## src/rtl/urv_fetch.sv

```systemverilog
// Instruction fetch unit: single-outstanding word fetch, halfword-aligned PC,
// compressed/uncompressed split with a one-entry stall buffer.
module urv_fetch #(
    parameter logic [31:0] RESET_VECTOR = 32'h0000_0000
) (
    input  logic        clk_i,
    input  logic        rst_i,
    output logic [31:0] im_addr_o,
    output logic        im_rd_o,
    input  logic [31:0] im_data_i,
    input  logic        im_valid_i,
    input  logic        f_stall_i,
    input  logic        f_kill_i,
    input  logic        x_bra_i,
    input  logic [31:0] x_bra_target_i,
    output logic [31:0] f_ir_o,
    output logic [31:0] f_pc_o,
    output logic        f_valid_o,
    output logic        f_is_compressed_o
);
    localparam logic [31:0] FETCH_RESET = RESET_VECTOR & ~32'h3;

    logic [31:0] pc, fa, rb;
    logic [15:0] hb;
    logic        hb_v, rb_v, drop, outstanding;

    logic [31:0] nxt_pc, nxt_fa, nxt_rb;
    logic [15:0] nxt_hb;
    logic        nxt_hb_v, nxt_rb_v, nxt_drop, nxt_out;
    logic        resp, live, have_w, hb_only, needs_mem, issue;
    logic [31:0] w;
    logic        emit, emit_c;
    logic [31:0] emit_ir;

    // A response is only meaningful while a request is in flight; drop discards it
    assign resp    = im_valid_i && outstanding;
    assign live    = resp && !drop;
    assign w       = rb_v ? rb : im_data_i;
    assign have_w  = rb_v || live;
    assign hb_only = pc[1] && hb_v && (hb[1:0] != 2'b11);

    always_comb begin
        nxt_pc   = pc;
        nxt_fa   = fa;
        nxt_hb   = hb;
        nxt_hb_v = hb_v;
        nxt_rb   = rb;
        nxt_rb_v = rb_v;
        nxt_drop = drop && !resp;
        nxt_out  = outstanding && !resp;
        emit     = 1'b0;
        emit_c   = 1'b0;
        emit_ir  = 32'h0;
        if (x_bra_i) begin
            nxt_pc   = x_bra_target_i & ~32'h1;
            nxt_fa   = x_bra_target_i & ~32'h3;
            nxt_hb_v = 1'b0;
            nxt_rb_v = 1'b0;
            nxt_drop = outstanding && !im_valid_i;
        end else if (f_stall_i) begin
            if (live) begin
                nxt_rb   = im_data_i;
                nxt_rb_v = 1'b1;
            end
        end else if (hb_only) begin
            emit     = 1'b1;
            emit_c   = 1'b1;
            emit_ir  = {16'h0, hb};
            nxt_pc   = pc + 32'd2;
            nxt_hb_v = 1'b0;
            if (live) begin
                nxt_rb   = im_data_i;
                nxt_rb_v = 1'b1;
            end
        end else if (have_w) begin
            nxt_rb_v = 1'b0;
            nxt_hb   = w[31:16];
            if (!pc[1]) begin
                emit = 1'b1;
                if (w[1:0] != 2'b11) begin
                    emit_c   = 1'b1;
                    emit_ir  = {16'h0, w[15:0]};
                    nxt_pc   = pc + 32'd2;
                    nxt_hb_v = 1'b1;
                end else begin
                    emit_ir  = w;
                    nxt_pc   = pc + 32'd4;
                    nxt_hb_v = 1'b0;
                end
            end else if (hb_v) begin
                // 32-bit instruction straddling two words
                emit     = 1'b1;
                emit_ir  = {w[15:0], hb};
                nxt_pc   = pc + 32'd4;
                nxt_hb_v = 1'b1;
            end else begin
                nxt_hb_v = 1'b1;
            end
        end
    end

    // Fetch only when the next decode step cannot be satisfied from hb alone
    assign needs_mem = !(nxt_pc[1] && nxt_hb_v && (nxt_hb[1:0] != 2'b11));
    assign issue     = !nxt_out && !nxt_rb_v && !nxt_drop && !f_stall_i && needs_mem;

    always_ff @(posedge clk_i or negedge rst_i) begin
        if (!rst_i) begin
            pc                <= RESET_VECTOR;
            fa                <= FETCH_RESET;
            hb                <= 16'h0;
            hb_v              <= 1'b0;
            rb                <= 32'h0;
            rb_v              <= 1'b0;
            drop              <= 1'b0;
            outstanding       <= 1'b0;
            im_rd_o           <= 1'b0;
            im_addr_o         <= 32'h0;
            f_valid_o         <= 1'b0;
            f_ir_o            <= 32'h0;
            f_pc_o            <= 32'h0;
            f_is_compressed_o <= 1'b0;
        end else begin
            pc          <= nxt_pc;
            hb          <= nxt_hb;
            hb_v        <= nxt_hb_v;
            rb          <= nxt_rb;
            rb_v        <= nxt_rb_v;
            drop        <= nxt_drop;
            outstanding <= nxt_out || issue;
            fa          <= issue ? nxt_fa + 32'd4 : nxt_fa;
            im_rd_o     <= issue;
            if (issue) begin
                im_addr_o <= nxt_fa;
            end
            if (x_bra_i || f_kill_i) begin
                f_valid_o <= 1'b0;
            end else if (!f_stall_i) begin
                f_valid_o <= emit;
            end
            if (emit) begin
                f_ir_o            <= emit_ir;
                f_pc_o            <= pc;
                f_is_compressed_o <= emit_c;
            end
        end
    end
endmodule

```

## config.mk

```make
export PLATFORM = ihp-sg13g2
export DESIGN_NAME = urv_fetch
export DESIGN_NICKNAME = d
export VERILOG_FILES = /design/src/rtl/urv_fetch.sv
export SDC_FILE = /design/constraint.sdc
export NUM_CORES = 1
export LEC_CHECK = 0
export ABC_AREA = 1
export BUFFER_PORTS_ARGS = -buffer_cell sg13g2_buf_2
export CELL_PAD_IN_SITES_DETAIL_PLACEMENT = 1
export CELL_PAD_IN_SITES_GLOBAL_PLACEMENT = 2
export CORE_ASPECT_RATIO = 1.2
export CORE_MARGIN = 20
export CORE_UTILIZATION = 38
export DETAILED_ROUTE_END_ITERATION = 16
export PLACE_DENSITY_LB_ADDON = 0.1
export SLEW_MARGIN = 15
export SYNTH_ARGS = -nofsm -noshare
export SYNTH_HDL_FRONTEND = slang
export SYNTH_SLANG_ARGS = --single-unit
```

## constraint.sdc

```tcl
create_clock -name clk_i -period 2.4 [get_ports clk_i]
set_clock_uncertainty 0.05 [all_clocks]
set_input_delay 0.48 -clock clk_i [delete_from_list [all_inputs] [get_ports clk_i]]
set_output_delay 0.48 -clock clk_i [all_outputs]
set_load 0.03 [all_outputs]
```

==> impl_metrics.tcl <==
set metrics [dict create \
    status "complete, no violations" \
    antenna_found_initial 0 \
    p_leak_uw 1.66 \
    gp_congestion 0.508 \
    yosys.area.top_type "dfrbpq_1" \
    grt_pass1_wl_mm 72.7 \
    routed_wl_mm 47.8 \
    worst_slew_pin_slew_ps 526 \
    cp-start-kind "register" \
    nets 1636 \
    avgSynthCellArea_um2 15.9 \
    grt_usage_pct 8.85 \
    clock_latency_ps 310 \
    critPathMaxFanout 4 \
    rsz0062_at_grt "false" \
    htree_num_levels 2 \
    taps 0 \
    routed-wl-metal4_um 676 \
    synth_seq_cells 213 \
    worst_setup_hold_path_clk_slew_ps 30 \
    yosysMostFrequentCell "nand2_1" \
    drt_first_iter_violations 436 \
    hold-path-endpoint "fa[0]$_DFF_PN0_" \
    grt_pass1_vias 10300 \
    ir_drop_uv 23300 \
    dp_hpwl_mm 38.7 \
    netlist_area_mm2 0.0195 \
    yosys-top-cells-count "nand2_1 (222), dfrbpq_1 (213), inv_1 (136)" \
    diodes 0 \
    reg2reg_from "pc[2]$_DFFE_PN0P_" \
    dieHeight_um 288 \
    top_layer "Metal4" \
    syn_to_final_growth_pct 20.6 \
    drv_cap 0 \
    path_class "register to register" \
    reg2reg_depth 17 \
    routed_via_density 6.03 \
    grt_max_degree 9 \
    post_cts_resized 0 \
    yosys-top-cells-area "dfrbpq_1 (54%), nand2_1 (8.3%), o21ai_1 (6.2%), mux2_1 (4.5%), a21oi_1 (3.9%)" \
    syn_inst 1224 \
    min_path_cells 1 \
    drv_slew 0 \
    grt_overflow 0 \
    setup_viol 0 \
    vias 9448 \
    crit_start "pc[2]$_DFFE_PN0P_" \
    drive_gt1_share_pct 16.3 \
    worst_slew_margin_rel_pct 79.0 \
    port-buffer-count 166 \
    core_area_mm2 0.0499 \
    finalCritPeriodShare_pct 90.2 \
    start_util_pct 39.0 \
    crit_arrival_ps 2300 \
    fmax_ghz 0.462 \
    fin_total_pwr_uw 12000 \
    syn_nets 1294 \
    seq_area_frac_synth_pct 53.6 \
    wirelength_metal2_mm 25.6 \
    ctsHoldBuffers 0 \
    hold_class "register to register" \
    wire_per_inst_um 30.5 \
    dieWidth_um 247 \
    dr.pass1.iters 4 \
    r2r-end "pc[31]$_DFFE_PN0P_" \
    synthFlopType "dfrbpq_1" \
    synthDistinctLibCells 34 \
    end_kind "register" \
    cts_buffers 32 \
    final_hold_viol_count 0 \
    required_ps 2540 \
    root_buffer "buf_8" \
    cts_buffer_depth 3 \
    ys_warn_count 1 \
    fp-row-count 64 \
    antenna_left 0 \
    dieArea_mm2 0.0710 \
    hold_start "fa[0]$_DFF_PN0_" \
    powerDensity_mw_per_mm2 512 \
    synth_top_cell_area_share_pct 53.6 \
    drv_fanout 0 \
    clock_sinks 213 \
    drc 0 \
    finalCriticalPeriod_ps 2170 \
    cts_tree "built" \
    r2r_slack_ps 230 \
    postCtsSetupBuffers 0 \
    tns_ps 0 \
    final_util_pct 47.0 \
    wl_metal3_mm 21.5 \
    io_pins 169 \
]
## sequential cells by signal (all words and copies together) (netlist names)
register / count
pc: 31
outstanding: 1
rb: 32
im_addr_o: 32
drop: 1
f_ir_o: 32
im_rd_o: 1
hb_v: 1
f_pc_o: 31
f_is_compressed_o: 1
f_valid_o: 1
hb: 16
fa: 32
rb_v: 1
## power breakdown
part           switching [uW]  internal (uW)
clock network            1040           1870
logic                    1490            915
registers                 375           6310
total                    2910           9100
## stage by stage
step,setup WS (ps),cell area (um2),cells,hold WS [ps]
3_5_place_dp,26.6,22100,1532,218
5_1_grt,53.8,23500,1566,230
3_3_place_gp,71.0,22100,1532,214
2_1_floorplan,362,19500,1224,206
6_report,235,23500,1566,225
4_1_cts,256,23500,1566,225
## critical path, cell delays in order (launching register included)
cell	delay [ps]
dfrbpq_1	210
inv_1	110
nor3_2	140
nand2_2	100
nor2_2	100
inv_1	70
nor2_1	100
inv_1	70
nor2_2	140
nand2_1	100
nor2_1	150
inv_1	110
nor2_1	140
nand3_1	110
xnor2_1	110
o21ai_1	50
nand3_1	120
nand2_1	50
## worst max path at each step
stage,end,depth (start not counted)
global route,pc[31]$_DFFE_PN0P_,17
detailed placement,fa[30]$_DFF_PN0_,14
finish,pc[31]$_DFFE_PN0P_,17
global placement,fa[30]$_DFF_PN0_,14
floorplan,fa[30]$_DFF_PN0_,11
CTS,pc[31]$_DFFE_PN0P_,17
## cell type report
class                      count  area [um2]
clock buffer                  34        1410
fill                        3413       26500
inverter                     141         784
multi-input combinational    806        7700
sequential                   213       10400
tie                            1        7.26
timing repair buffer         371        3140
## logic make-up (layout without fill, tap and decap cells)
group / after synthesis / in the layout / share of synthesized area [%]
compound gates: 276 / 276 / 13.6
xor+xnor: 40 / 40 / 2.98
buf+inv: 204 / 546 / 6.77
flops: 213 / 213 / 53.6
mux: 48 / 48 / 4.48
other cells: 1 / 1 / 0.0373
simple gates: 442 / 442 / 18.5
## layer usage
layer / GRT usage [%] / vias up
Metal2: 22.1 / 4433
Metal1: - / 4934
Metal4: 0.106 / 0
Metal5: 0 / -
Metal3: 14.1 / 81
## placed cells by master (no fill, tap or decap), drive strengths merged
master / count
a21o: 8
a21oi: 85
a221oi: 6
a22oi: 45
and2: 1
and3: 2
buf: 405
dfrbpq: 213
inv: 141
mux2: 48
nand2: 230
nand2b: 8
nand3: 48
nand3b: 3
nand4: 12
nor2: 92
nor2b: 11
nor3: 26
nor4: 9
o21ai: 132
tielo: 1
xnor2: 30
xor2: 10
No activity file was read; power rests on OpenSTA's default activity.
